===== src/rtl/aes_core_arbiter_if.sv =====
`timescale 1ns/1ps
// aes_core_arbiter_if
// Byte-stream bundle between the two host channels, the arbiter and the AES core.
//   req0_* / req1_* : host -> arbiter plaintext/key bytes with valid/ready
//   rsp0_* / rsp1_* : arbiter -> host ciphertext beats (no backpressure)
//   aes_*           : arbiter <-> core byte stream and ciphertext return
// Modports:
//   slave  : the arbiter's view
//   master : the host/core side (used by the environment)
interface aes_core_arbiter_if;
    logic       req0_valid;
    logic [7:0] req0_pt;
    logic [7:0] req0_key;
    logic       req0_ready;
    logic       rsp0_valid;
    logic [7:0] rsp0_ct;

    logic       req1_valid;
    logic [7:0] req1_pt;
    logic [7:0] req1_key;
    logic       req1_ready;
    logic       rsp1_valid;
    logic [7:0] rsp1_ct;

    logic       aes_valid;
    logic [7:0] aes_pt;
    logic [7:0] aes_key;
    logic       aes_ready;
    logic       aes_ct_valid;
    logic [7:0] aes_ct;

    modport slave (
        input  req0_valid, req0_pt, req0_key,
        output req0_ready, rsp0_valid, rsp0_ct,
        input  req1_valid, req1_pt, req1_key,
        output req1_ready, rsp1_valid, rsp1_ct,
        output aes_valid, aes_pt, aes_key,
        input  aes_ready, aes_ct_valid, aes_ct
    );

    modport master (
        output req0_valid, req0_pt, req0_key,
        input  req0_ready, rsp0_valid, rsp0_ct,
        output req1_valid, req1_pt, req1_key,
        input  req1_ready, rsp1_valid, rsp1_ct,
        input  aes_valid, aes_pt, aes_key,
        output aes_ready, aes_ct_valid, aes_ct
    );
endinterface


===== src/rtl/aes_core_arbiter.sv =====
`timescale 1ns/1ps
// aes_core_arbiter
// Shares one byte-serial AES-128 encrypt core between two requester channels.
// A channel owns the core for one whole 16-byte block (round-robin on ties);
// its PT/KEY bytes are passed straight through to the core and the returned
// ciphertext beats are registered onto that channel's response port.
// A watchdog abandons a block whose ciphertext stops arriving.
// Ports:
//   clk      : clock, rising edge
//   reset    : synchronous active-high reset
//   bus      : aes_core_arbiter_if.slave (request/response streams and core link)
//   grant    : owning channel, meaningful while busy = 1
//   busy     : a block is in progress
//   wdog_err : sticky watchdog error, cleared only by reset
module aes_core_arbiter #(
    parameter int BLOCK_BYTES = 16,
    parameter int WDOG_CYCLES = 255
) (
    input  logic                  clk,
    input  logic                  reset,
    aes_core_arbiter_if.slave     bus,
    output logic                  grant,
    output logic                  busy,
    output logic                  wdog_err
);

    typedef enum logic [1:0] {
        IDLE    = 2'd0,
        LOAD    = 2'd1,
        WAIT_CT = 2'd2,
        DONE    = 2'd3
    } state_t;

    localparam logic [3:0] LAST_BYTE  = 4'(BLOCK_BYTES - 1);
    localparam logic [7:0] WDOG_LIMIT = 8'(WDOG_CYCLES);

    state_t     state_r, state_s;
    logic [3:0] byte_cnt_r, byte_cnt_s;
    logic [7:0] wdog_cnt_r, wdog_cnt_s;
    logic       grant_r, grant_s;
    logic       rr_last_r, rr_last_s;
    logic       wdog_err_r, wdog_err_s;
    logic       busy_r;
    logic       rsp0_valid_r, rsp0_valid_s;
    logic       rsp1_valid_r, rsp1_valid_s;
    logic [7:0] rsp0_ct_r, rsp0_ct_s;
    logic [7:0] rsp1_ct_r, rsp1_ct_s;
    logic       req_valid_g_s;
    logic [7:0] req_pt_g_s;
    logic [7:0] req_key_g_s;

    // Next-state, counters and combinational handshake/pass-through outputs.
    always_comb begin
        state_s        = state_r;
        byte_cnt_s     = byte_cnt_r;
        wdog_cnt_s     = wdog_cnt_r;
        grant_s        = grant_r;
        rr_last_s      = rr_last_r;
        wdog_err_s     = wdog_err_r;
        rsp0_valid_s   = 1'b0;
        rsp1_valid_s   = 1'b0;
        rsp0_ct_s      = rsp0_ct_r;
        rsp1_ct_s      = rsp1_ct_r;
        bus.req0_ready = 1'b0;
        bus.req1_ready = 1'b0;
        bus.aes_valid  = 1'b0;
        bus.aes_pt     = 8'h00;
        bus.aes_key    = 8'h00;

        // View of the owning channel's request stream.
        if (grant_r) begin
            req_valid_g_s = bus.req1_valid;
            req_pt_g_s    = bus.req1_pt;
            req_key_g_s   = bus.req1_key;
        end else begin
            req_valid_g_s = bus.req0_valid;
            req_pt_g_s    = bus.req0_pt;
            req_key_g_s   = bus.req0_key;
        end

        case (state_r)
            IDLE: begin
                if (bus.aes_ready && (bus.req0_valid || bus.req1_valid)) begin
                    // Sole requester wins; on a tie the channel that did not go last wins.
                    grant_s    = (bus.req0_valid && bus.req1_valid) ? ~rr_last_r : bus.req1_valid;
                    byte_cnt_s = 4'd0;
                    wdog_cnt_s = 8'd0;
                    state_s    = LOAD;
                end else begin
                    state_s = IDLE;
                end
            end
            LOAD: begin
                bus.req0_ready = ~grant_r;
                bus.req1_ready = grant_r;
                bus.aes_valid  = req_valid_g_s;
                bus.aes_pt     = req_pt_g_s;
                bus.aes_key    = req_key_g_s;
                if (req_valid_g_s) begin
                    // Wraps to 0 on the last byte, ready to count CT beats.
                    byte_cnt_s = byte_cnt_r + 4'd1;
                    if (byte_cnt_r == LAST_BYTE) begin
                        wdog_cnt_s = 8'd0;
                        state_s    = WAIT_CT;
                    end else begin
                        state_s = LOAD;
                    end
                end else begin
                    state_s = LOAD;
                end
            end
            WAIT_CT: begin
                if (bus.aes_ct_valid) begin
                    if (grant_r) begin
                        rsp1_valid_s = 1'b1;
                        rsp1_ct_s    = bus.aes_ct;
                    end else begin
                        rsp0_valid_s = 1'b1;
                        rsp0_ct_s    = bus.aes_ct;
                    end
                    wdog_cnt_s = 8'd0;
                    byte_cnt_s = byte_cnt_r + 4'd1;
                    if (byte_cnt_r == LAST_BYTE) begin
                        state_s = DONE;
                    end else begin
                        state_s = WAIT_CT;
                    end
                end else if (wdog_cnt_r == (WDOG_LIMIT - 8'd1)) begin
                    // This quiet cycle brings the count to the limit: abandon the block.
                    wdog_err_s = 1'b1;
                    rr_last_s  = grant_r;
                    byte_cnt_s = 4'd0;
                    wdog_cnt_s = 8'd0;
                    state_s    = IDLE;
                end else begin
                    wdog_cnt_s = wdog_cnt_r + 8'd1;
                end
            end
            DONE: begin
                if (bus.aes_ready) begin
                    rr_last_s = grant_r;
                    state_s   = IDLE;
                end else begin
                    state_s = DONE;
                end
            end
            default: begin
                state_s = IDLE;
            end
        endcase
    end

    // State, counters and registered outputs with synchronous reset.
    always_ff @(posedge clk) begin
        if (reset) begin
            state_r      <= IDLE;
            byte_cnt_r   <= 4'd0;
            wdog_cnt_r   <= 8'd0;
            grant_r      <= 1'b0;
            rr_last_r    <= 1'b1;
            wdog_err_r   <= 1'b0;
            busy_r       <= 1'b0;
            rsp0_valid_r <= 1'b0;
            rsp1_valid_r <= 1'b0;
            rsp0_ct_r    <= 8'h00;
            rsp1_ct_r    <= 8'h00;
        end else begin
            state_r      <= state_s;
            byte_cnt_r   <= byte_cnt_s;
            wdog_cnt_r   <= wdog_cnt_s;
            grant_r      <= grant_s;
            rr_last_r    <= rr_last_s;
            wdog_err_r   <= wdog_err_s;
            busy_r       <= (state_s != IDLE);
            rsp0_valid_r <= rsp0_valid_s;
            rsp1_valid_r <= rsp1_valid_s;
            rsp0_ct_r    <= rsp0_ct_s;
            rsp1_ct_r    <= rsp1_ct_s;
        end
    end

    assign grant          = grant_r;
    assign busy           = busy_r;
    assign wdog_err       = wdog_err_r;
    assign bus.rsp0_valid = rsp0_valid_r;
    assign bus.rsp0_ct    = rsp0_ct_r;
    assign bus.rsp1_valid = rsp1_valid_r;
    assign bus.rsp1_ct    = rsp1_ct_r;

endmodule


===== src/flat_wrapper.sv =====
// flat-port wrapper written by rule: the top's interface ports become plain ports
module aes_core_arbiter_flat 
#(
    parameter int BLOCK_BYTES = 16,
    parameter int WDOG_CYCLES = 255
)
  (clk, reset, grant, busy, wdog_err, bus_req0_valid, bus_req0_pt, bus_req0_key, bus_req0_ready, bus_rsp0_valid, bus_rsp0_ct, bus_req1_valid, bus_req1_pt, bus_req1_key, bus_req1_ready, bus_rsp1_valid, bus_rsp1_ct, bus_aes_valid, bus_aes_pt, bus_aes_key, bus_aes_ready, bus_aes_ct_valid, bus_aes_ct);
  aes_core_arbiter_if bus_i ();
  input  logic clk;
  input  logic reset;
  output logic grant;
  output logic busy;
  output logic wdog_err;
  input wire logic [$bits(bus_i.req0_valid)-1:0] bus_req0_valid;
  input wire logic [$bits(bus_i.req0_pt)-1:0] bus_req0_pt;
  input wire logic [$bits(bus_i.req0_key)-1:0] bus_req0_key;
  output wire logic [$bits(bus_i.req0_ready)-1:0] bus_req0_ready;
  output wire logic [$bits(bus_i.rsp0_valid)-1:0] bus_rsp0_valid;
  output wire logic [$bits(bus_i.rsp0_ct)-1:0] bus_rsp0_ct;
  input wire logic [$bits(bus_i.req1_valid)-1:0] bus_req1_valid;
  input wire logic [$bits(bus_i.req1_pt)-1:0] bus_req1_pt;
  input wire logic [$bits(bus_i.req1_key)-1:0] bus_req1_key;
  output wire logic [$bits(bus_i.req1_ready)-1:0] bus_req1_ready;
  output wire logic [$bits(bus_i.rsp1_valid)-1:0] bus_rsp1_valid;
  output wire logic [$bits(bus_i.rsp1_ct)-1:0] bus_rsp1_ct;
  output wire logic [$bits(bus_i.aes_valid)-1:0] bus_aes_valid;
  output wire logic [$bits(bus_i.aes_pt)-1:0] bus_aes_pt;
  output wire logic [$bits(bus_i.aes_key)-1:0] bus_aes_key;
  input wire logic [$bits(bus_i.aes_ready)-1:0] bus_aes_ready;
  input wire logic [$bits(bus_i.aes_ct_valid)-1:0] bus_aes_ct_valid;
  input wire logic [$bits(bus_i.aes_ct)-1:0] bus_aes_ct;
  assign bus_i.req0_valid = bus_req0_valid;
  assign bus_i.req0_pt = bus_req0_pt;
  assign bus_i.req0_key = bus_req0_key;
  assign bus_req0_ready = bus_i.req0_ready;
  assign bus_rsp0_valid = bus_i.rsp0_valid;
  assign bus_rsp0_ct = bus_i.rsp0_ct;
  assign bus_i.req1_valid = bus_req1_valid;
  assign bus_i.req1_pt = bus_req1_pt;
  assign bus_i.req1_key = bus_req1_key;
  assign bus_req1_ready = bus_i.req1_ready;
  assign bus_rsp1_valid = bus_i.rsp1_valid;
  assign bus_rsp1_ct = bus_i.rsp1_ct;
  assign bus_aes_valid = bus_i.aes_valid;
  assign bus_aes_pt = bus_i.aes_pt;
  assign bus_aes_key = bus_i.aes_key;
  assign bus_i.aes_ready = bus_aes_ready;
  assign bus_i.aes_ct_valid = bus_aes_ct_valid;
  assign bus_i.aes_ct = bus_aes_ct;
  aes_core_arbiter #(.BLOCK_BYTES(BLOCK_BYTES), .WDOG_CYCLES(WDOG_CYCLES)) u_core (.clk(clk), .reset(reset), .bus(bus_i), .grant(grant), .busy(busy), .wdog_err(wdog_err));
endmodule

===== config.mk =====
export PLATFORM = asap7
export DESIGN_NAME = aes_core_arbiter_flat
export DESIGN_NICKNAME = d
export VERILOG_FILES = /design/src/rtl/aes_core_arbiter_if.sv /design/src/rtl/aes_core_arbiter.sv /design/src/flat_wrapper.sv
export SDC_FILE = /design/constraint.sdc
export NUM_CORES = 1
export LEC_CHECK = 0
export ABC_AREA = 1
export CAP_MARGIN = 40
export CELL_PAD_IN_SITES_DETAIL_PLACEMENT = 1
export CELL_PAD_IN_SITES_GLOBAL_PLACEMENT = 1
export CORE_AREA = 2 2 10.7 10.9
export CORNER = TC
export CTS_CLUSTER_SIZE = 40
export DETAILED_ROUTE_END_ITERATION = 6
export DIE_AREA = 0 0 12.7 12.9
export DONT_BUFFER_PORTS = 1
export GPL_TIMING_DRIVEN = 0
export PLACE_DENSITY = 0.77
export SETUP_SLACK_MARGIN = 30.0
export SYNTH_ARGS = -nofsm -noshare
export SYNTH_HDL_FRONTEND = slang
export SYNTH_SLANG_ARGS = --single-unit
export TNS_END_PERCENT = 1

===== constraint.sdc =====
# times in ps, capacitances in fF
create_clock -name clk -period 235 [get_ports clk]
set_input_delay 11.75 -clock clk [delete_from_list [all_inputs] [get_ports clk]]
set_output_delay 11.75 -clock clk [all_outputs]
set_load 2 [all_outputs]

==> results of run 1 <==
[flip-flops by register name, indices dropped and copies added (netlist names)]
register               flops
u_core.grant               1
u_core.wdog_cnt_r          8
u_core.bus.rsp1_valid      1
u_core.bus.rsp0_ct         8
u_core.rr_last_r           1
u_core.byte_cnt_r          4
u_core.busy                1
u_core.state_r             2
u_core.wdog_err            1
u_core.bus.rsp0_valid      1
u_core.bus.rsp1_ct         8
[metal layers]
layer,global-route usage [%],vias up
M1,-,929
M2,10.74,1207
M3,11.66,140
M4,2.511,69
M5,2.812,0
M6,0,0
M7,0,-
[cells by family after synthesis]
| kind of cell | count (synthesis) |
|---|---|
| AOI/OAI and AO/OA | 85 |
| and+or+nand+nor | 70 |
| buffers and inverters | 56 |
| DFF | 36 |
| xor gates and xnor gates | 6 |
[placed cells by master, fill, tap and decap left out]
cell and n:
AND4x1 2, AND3x1 4, XNOR2x2 1, DFFHQNx1 35, AO21x1 1, INVx5 1, BUFx12 1, NAND3x1 2
AO22x1 3, NOR2x2 5, INVx8 1, BUFx6f 6, INVx1 41, AND2x4 1, XOR2x2 5, OR4x1 1
INVx3 4, BUFx10 2, OA21x2 35, AND2x2 1, OAI21x1 15, NOR3x2 1, NAND2x1 30, NOR2x1 15
NAND2x2 4, AOI21x1 18, AND3x4 2, BUFx2 43, BUFx3 12, NOR3x1 1, AND3x2 1, AO22x2 13
INVx6 1, DFFHQNx2 1
[worst max-delay path, delay by kind of cell, from the launching register on]
| kind | cells | cell delay, ps |
|---|---|---|
| DFF | 1 | 60 |
| buffers and inverters | 3 | 55 |
| AOI/OAI and AO/OA | 1 | 30 |
| and+or+nand+nor | 1 | 30 |
[how the worst max path moves through the flow]
stage	from	endpoint	slack [ps]	depth (start not counted)
CTS	u_core.state_r[0]	u_core.byte_cnt_r[2]	-11	8
global placement	u_core.state_r[0]	u_core.bus.rsp1_ct[4]	-43	6
finish	u_core.grant	bus_aes_pt[5]	-9	5
floorplan	u_core.state_r[1]	u_core.byte_cnt_r[0]	-8	9
detailed placement	u_core.state_r[0]	u_core.bus.rsp1_ct[4]	-44	6
global route	u_core.grant	bus_aes_key[2]	-19	5
[layout make-up]
cell class	instances	area, µm²	area share (%)
plain buffers	9	1.108	2.863
clock buffers	7	0.7727	1.996
clock inverters	1	0.1021	0.2637
inverters	47	2.347	6.064
multi-input cells	161	18.18	46.97
flip-flops and latches	36	10.51	27.16
well taps	64	1.866	4.821
repair buffers	48	3.820	9.868
[per-stage QoR]
| stage | std cells | TNS [ps] | area (µm²) |
|---|---|---|---|
| floorplan | 253 | -172.9 | 30.92 |
| global placement | 317 | -942.0 | 32.79 |
| detailed placement | 317 | -993.8 | 32.79 |
| CTS | 372 | -180.8 | 38.55 |
| global route | 373 | -420.6 | 38.71 |
| finish | 373 | -134.7 | 38.71 |
[timing repair]
action,CTS,global route
resized for setup,42,3
cloned,2,0
pin swaps,21,11
endpoints found under the setup margin,51,52
endpoints found under the hold margin,26,2
hold buffers,33,1
setup buffers,12,0
[where the power goes]
group	internal [mW]	leakage (nW)	switching, mW
logic	0.0412	28.7	0.0529
clock network	0.0600	1.08	0.0669
registers	0.184	7.94	0.00203
total	0.285	37.7	0.122
==> results.toml, run 1 <==
[run_status]
outcome = "finished, violations left"
failed_checks = "negative setup slack"

[routing]
drc = 0
wl_m3_um = 366
wl_m4_um = 67
top_layer = "M5"
ant_nets = 0
m2_length_um = 269
wl_per_cell_um = 2.091
drt_pass1_iterations = 3
drt_iter0_drc = 19
viasPerCell = 6.287
drt-total-wl_um = 780
vias = 2345

[synth]
synth.area.top_cells = "DFFHQNx1 (34%), OA21x2 (12%), NAND2x1 (9.6%)"
synthXorXnorAreaFrac_pct = 3.118
yosys-top-cells-count = "INVx1 (42), DFFHQNx1 (36), OA21x2 (35)"
synth_comb_area_leader = "compound AO/OA/AOI/OAI gates"
synth_top_flop_cell = "DFFHQNx1"
synth-seq-cells = 36
yosysUniqueCellTypes = 24
yosysMostFrequentCell = "INVx1"
ys_warn_count = 1
synth_nets = 299
synth.cell_area_um2 = 30.87
syn_area_per_cell_um2 = 0.1220
syn_inst = 253
yosys.area_share.simple_pct = 21.49
ys_seq_area_share_pct = 34.01
synthAdderAreaFrac_pct = 0
synth_largest_area_cell = "DFFHQNx1"
synth_top_area_share_pct = 34.01
async_flop_share_pct = 0
synth_compound_area_share_pct = 31.13

[die]
rows = 32
ios = 86
core_um2 = 74.65
dieArea_um2 = 163.8
die_h_um = 12.90
die_width_um = 12.70
start_util_pct = 41.35

[critical_path]
cpMostUsedCell = "BUFx6f"
critPathKind = "register to output pin"
path_cells = "BUFx6f > INVx6 > AND3x4 > BUFx6f > AO22x2"
slowest_stage = "DFFHQNx1"
critical-path-max-stage-delay_ps = 60
start_kind = "register"
rr_worst_depth = 8
rrSetupSlack_ps = -7
timing.critical_path.fanout_max = 7
endpoint_kind = "output pin"
required_ps = 223
crit-reg2reg-capture = "u_core.byte_cnt_r[2]"
worstPathArrival_ps = 232
worstReg2RegStart = "u_core.state_r[0]"

[place]
gp_congestion = 0.5579
post-dp-hpwl_um = 582.1
port_buffers = 0
place_ws_ps = -43.68

[global_route]
overflow = 0
grt.total_usage_pct = 5.681
grt_pass1_wl_um = 1212
grt_pass1_vias = 2327
grt_start_max_net_pins = 13

[clock_tree]
tritoncts = "done"
numCtsBuffers = 5
cts_buffer_depth = 2
cts_root_buf = "BUFx2"
cts.sinks = 36
clk_latency_ps = 54
htree_levels = 2
clkSlewWorstSetupHoldPaths_ps = 37

[min_path]
worstHoldPathCells = 5
hp-class = "input pin to register"
whs_endpoint = "u_core.grant"
holdCritStartpoint = "bus_req0_valid"

[cells_and_area]
fin_util_pct = 51.86
drive_gt1_share_pct = 45.63
diodes = 0
fillers = 531
synthToLayoutAreaGrowth_pct = 25.41
nets = 354

[timing]
fmax_mhz = 4099
setup_viol = 23
setup_ws_ps = -8.956
worst_pin_slew_ps = 65.76
hold_viol_final = 0
relSlewSlack_pct = 79.45
finalCritPeriodShare_pct = 103.8
maxSlewViolCount = 0
rsz0062_at_grt = "true"
period_needed_ps = 244.0
whs_ps = 1.668
skew_ps = 5.462

[power_and_ir_drop]
irDropWorstVdd_v = 0.002912
p_leak_nw = 37.75
p_per_area_nw_per_um2 = 10500
power_mw = 0.4066

[job]
cap_violations = 0
Power figures use the tool's default switching activity.
==> inputs of run 2 (changes only) <==
--- a/config.mk
+++ b/config.mk
@@ -20,2 +20,3 @@
 export SETUP_SLACK_MARGIN = 30.0
+export SKIP_LAST_GASP = 1
 export SYNTH_ARGS = -nofsm -noshare
--- a/constraint.sdc
+++ b/constraint.sdc
@@ -4,2 +4,2 @@
 set_output_delay 11.75 -clock clk [all_outputs]
-set_load 2 [all_outputs]
+set_load 1 [all_outputs]
==> results.toml, run 2 (synthesis gave the netlist of run 1 again) <==
[cells_and_area]
fillers = 534
final_area_um2 = 38.23
diodes = 0
final_cell_mix = "BUFx2 (42), INVx1 (41), OA21x2 (35), DFFHQNx1 (35), NAND2x1 (32)"
fin_cells = 371
nets = 352
drive_gt1_share_pct = 42.67
fin_util_pct = 51.21
final_common_cell = "BUFx2"
synthToLayoutAreaGrowth_pct = 23.85

[routing]
vias = 2283
m2_length_um = 272
viasPerCell = 6.154
wl_m3_um = 350
drt-total-wl_um = 770
drt_pass1_iterations = 2
drt_iter0_drc = 28
drc = 0
ant_nets = 0
wl_per_cell_um = 2.075
top_layer = "M5"
wl_m4_um = 86

[place]
port_buffers = 0
post_dp_cell_area_um2 = 33.01
post-dp-hpwl_um = 566.4
place_ws_ps = -22.04
dp.cells = 317
gp_congestion = 0.5649

[global_route]
grt.total_usage_pct = 5.709
grt_pass1_vias = 2355
grt_pass1_wl_um = 1216
overflow = 0
grt_start_max_net_pins = 13

[clock_tree]
clkSlewWorstSetupHoldPaths_ps = 38
htree_levels = 2
cts_buffer_depth = 2
tritoncts = "done"
cts_root_buf = "BUFx2"
clk_latency_ps = 54
cts.sinks = 36
numCtsBuffers = 5

[critical_path]
critical-path-max-stage-delay_ps = 75
path_cells = "INVx3 > NOR2x1 > NAND2x2 > NOR2x2 > INVx2 > OA21x2"
worst-path-buf-inv = 2
worstPathArrival_ps = 284
start_kind = "register"
cpLargestDelayFamily = "simple AND/OR/NAND/NOR gates"
critPathKind = "register to register"
slowest_stage = "DFFHQNx2"
timing.critical_path.fanout_max = 9
endpoint_kind = "register"
required_ps = 278
rrSetupSlack_ps = -7

[power_and_ir_drop]
switching_power_mw = 0.1156
swShare_pct = 28.88
irDropWorstVdd_v = 0.003086
p_int_mw = 0.2847
pwr-share-clk_pct = 31.6
pwr-share-comb_pct = 22.0
p_leak_nw = 36.96
seqPwrFrac_pct = 46.4
power_mw = 0.4003
p_per_area_nw_per_um2 = 10470

[timing]
whs_ps = 2.627
worst_pin_slew_ps = 68.16
fmax_mhz = 4137
finalCritPeriodShare_pct = 102.9
maxSlewViolCount = 0
relSlewSlack_pct = 78.70
period_needed_ps = 241.7
hold_viol_final = 0
skew_ps = 5.322
setup_ws_ps = -6.708
setup_tns_ps = -163.5
rsz0062_at_grt = "true"
setup_viol = 42

[die]
start_util_pct = 41.35
core_um2 = 74.65
ios = 86
die_h_um = 12.90
die_width_um = 12.70
rows = 32
dieArea_um2 = 163.8

[job]
cap_violations = 0

[run_status]
outcome = "finished, violations left"
failed_checks = "negative setup slack"

[min_path]
hp-class = "input pin to register"
==> run 2: layout make-up <==
cell class / count / area, µm² / share of cell area [%]
Multi-Input combinational cell: 161 / 17.80 / 46.57
Sequential cell: 36 / 10.51 / 27.50
Timing Repair Buffer: 46 / 3.776 / 9.878
Inverter: 47 / 2.289 / 5.988
Tap cell: 64 / 1.866 / 4.882
Buffer: 9 / 1.108 / 2.899
Clock buffer: 7 / 0.7727 / 2.021
Clock inverter: 1 / 0.1021 / 0.2670
==> run 2: path summary, 6_finish.rpt <==
| path | cells after the start | to | startpoint |
|---|---|---|---|
| max | 6 | u_core.bus.rsp1_ct[4] | u_core.state_r[0] |
| min | 4 | u_core.wdog_cnt_r[0] | reset |
| max reg2reg | 6 | u_core.bus.rsp1_ct[4] | u_core.state_r[0] |
| min reg2reg | 3 | u_core.rr_last_r | u_core.rr_last_r |
==> run 2: timing repair <==
action | in CTS | in global routing
hold buffers | 33 | 0
resized for setup | 25 | 0
setup buffers | 13 | 0
pin swaps | 7 | 1
hold endpoints to repair | 25 | 0
endpoints found under the setup margin | 50 | 54
==> run 2: power by group through the flow <==
stage / Combinational (mW) / Clock (mW) / Sequential, mW
final: 0.0882 / 0.126 / 0.186
after global routing: 0.0930 / 0.133 / 0.186
after CTS: 0.0882 / 0.129 / 0.186
after detailed placement: 0.0555 / 0 / 0.195
after global placement: 0.0552 / 0 / 0.195
after floorplan: 0.0488 / 0 / 0.195
==> run 2: per-layer routing <==
metal | GRT usage, % | up-vias
M6 | 0 | 0
M7 | 0 | -
M1 | - | 926
M4 | 2.942 | 59
M2 | 11.21 | 1168
M5 | 2.091 | 0
M3 | 11.57 | 130
==> run 2: worst register-to-register path, delay by kind of cell, from the launching register on <==
kind	cells	stage delay, ps
AO/OA/AOI/OAI	1	30
buffers and inverters	2	46
flip-flops	1	75
AND/OR/NAND/NOR	3	79
==> inputs of run 3 (changes only) <==
--- a/config.mk
+++ b/config.mk
@@ -19,2 +19,3 @@
 export PLACE_DENSITY = 0.77
+export REMOVE_ABC_BUFFERS = 1
 export SETUP_SLACK_MARGIN = 30.0
--- a/constraint.sdc
+++ b/constraint.sdc
@@ -4,2 +4,2 @@
 set_output_delay 11.75 -clock clk [all_outputs]
-set_load 1 [all_outputs]
+set_load 10 [all_outputs]
==> results.toml, run 3 (synthesis gave the netlist of run 1 again) <==
[run_status]
outcome = "finished, violations left"
failed_checks = "negative hold slack, negative setup slack"

[timing]
finalCritPeriodShare_pct = 114.7
rsz0062_at_grt = "true"
hold_viol_final = 13
relSlewSlack_pct = 47.95
setup_ws_ps = -34.60
worst_pin_slew_ps = 166.6
maxSlewViolCount = 0
period_needed_ps = 269.6
skew_ps = 5.639
setup_viol = 47
fmax_mhz = 3709
whs_ps = -57.07

[critical_path]
required_ps = 223
worstPathArrival_ps = 258
endpoint_kind = "output pin"
critPathKind = "register to output pin"
startpoint = "u_core.grant"
timing.critical_path.fanout_max = 8
worstReg2RegStart = "u_core.grant"
start_kind = "register"
rrSetupSlack_ps = -33

[min_path]
hp-class = "input pin to register"
holdCritStartpoint = "reset"

[cells_and_area]
drive_gt1_share_pct = 44.41
nets = 349
multi_input_area_um2 = 18.20
fillers = 523
synthToLayoutAreaGrowth_pct = 23.52
final_common_cell = "INVx1"
fin_cells = 368
diodes = 0
regArea_um2 = 10.54
final_area_um2 = 38.13
final_cell_mix = "INVx1 (41), BUFx2 (36), OA21x2 (35), NAND2x1 (34), DFFHQNx1 (33)"

[power_and_ir_drop]
irDropWorstVdd_v = 0.003528
p_leak_nw = 37.20
pwr-share-comb_pct = 26.6
p_per_area_nw_per_um2 = 11990
switching_power_mw = 0.1529
swShare_pct = 33.44
pwr-share-clk_pct = 32.6
seqPwrFrac_pct = 40.9
p_int_mw = 0.3043

[die]
die_width_um = 12.70
dieArea_um2 = 163.8
die_h_um = 12.90
start_util_pct = 41.35
rows = 32
core_um2 = 74.65
ios = 86

[routing]
drt_iter0_drc = 68
ant_nets = 0
drt_pass1_iterations = 4
wl_per_cell_um = 2.122
drt-total-wl_um = 781
vias = 2327
viasPerCell = 6.323
drc = 0

[place]
gp_congestion = 0.5495
post-dp-hpwl_um = 555.1
dp.cells = 309
post_dp_cell_area_um2 = 31.96
port_buffers = 0

[global_route]
grt_pass1_wl_um = 1215
grt_pass1_vias = 2330
overflow = 0
grt_start_max_net_pins = 23
grt.total_usage_pct = 5.698

[clock_tree]
clkSlewWorstSetupHoldPaths_ps = 37
clk_latency_ps = 54
cts.sinks = 36
htree_levels = 2
cts_buffer_depth = 2
tritoncts = "done"
ctsHoldBuffers = 31
cts_root_buf = "BUFx2"
numCtsBuffers = 5

[job]
cap_violations = 0
## run 3: final timing paths
path | endpoint | cells past startpoint
hold / removal | u_core.byte_cnt_r[1] | 1
setup reg to reg | u_core.wdog_cnt_r[3] | 8
hold reg to reg | u_core.rr_last_r | 3
setup / recovery | bus_aes_pt[0] | 3
## run 3: critical path, cell delays in order (launching register included)
cell and delay [ps]:
DFFHQNx2 75, INVx5 27, AND3x4 47, AO22x2 48
## run 3: area by class of cell
type,instances,area share [%]
multi-input cells,165,47.72
flip-flops and latches,36,27.65
repair buffers,48,10.82
inverters,47,6.080
well taps,64,4.895
clock buffers,7,2.639
clock inverters,1,0.1912
## run 3: through the flow
stage               hold slack, ps  setup WS [ps]  total power, mW  setup TNS (ps)  utilization [%]
floorplan                    6.459         -76.90           0.2787           -2382                -
global placement             8.895         -100.6           0.2850           -3648            42.62
detailed placement           9.013         -86.69           0.2868           -3201            42.81
CTS                         -57.31         -36.59           0.4598           -1333            50.10
global route                -60.24         -42.74           0.4685           -1711            51.07
finish                      -57.07         -34.60           0.4573           -1261            51.07
## run 3: metal layers
layer | vias up | track usage, % | wire length [µm]
M6 | 0 | 0 | 0
M1 | 928 | - | -
M4 | 61 | 2.511 | 73
M7 | - | 0 | 0
M5 | 0 | 2.738 | 77
M3 | 133 | 11.40 | 358
M2 | 1205 | 11.18 | 271
## run 3: power by group through the flow
stage	registers [mW]	logic, mW	clock network, mW
2_1_floorplan	0.195	0.0836	0
3_3_place_gp	0.196	0.0894	0
3_5_place_dp	0.196	0.0911	0
4_1_cts	0.187	0.122	0.151
5_1_grt	0.187	0.126	0.156
6_report	0.187	0.121	0.149
## run 3: timing repair
item | in CTS | in global routing
gates resized for setup | 31 | 0
gates cloned | 4 | 0
setup buffers | 9 | 7
endpoints found under the setup margin | 55 | 53
pin swaps | 4 | 1
endpoints found under the hold margin | 35 | 13
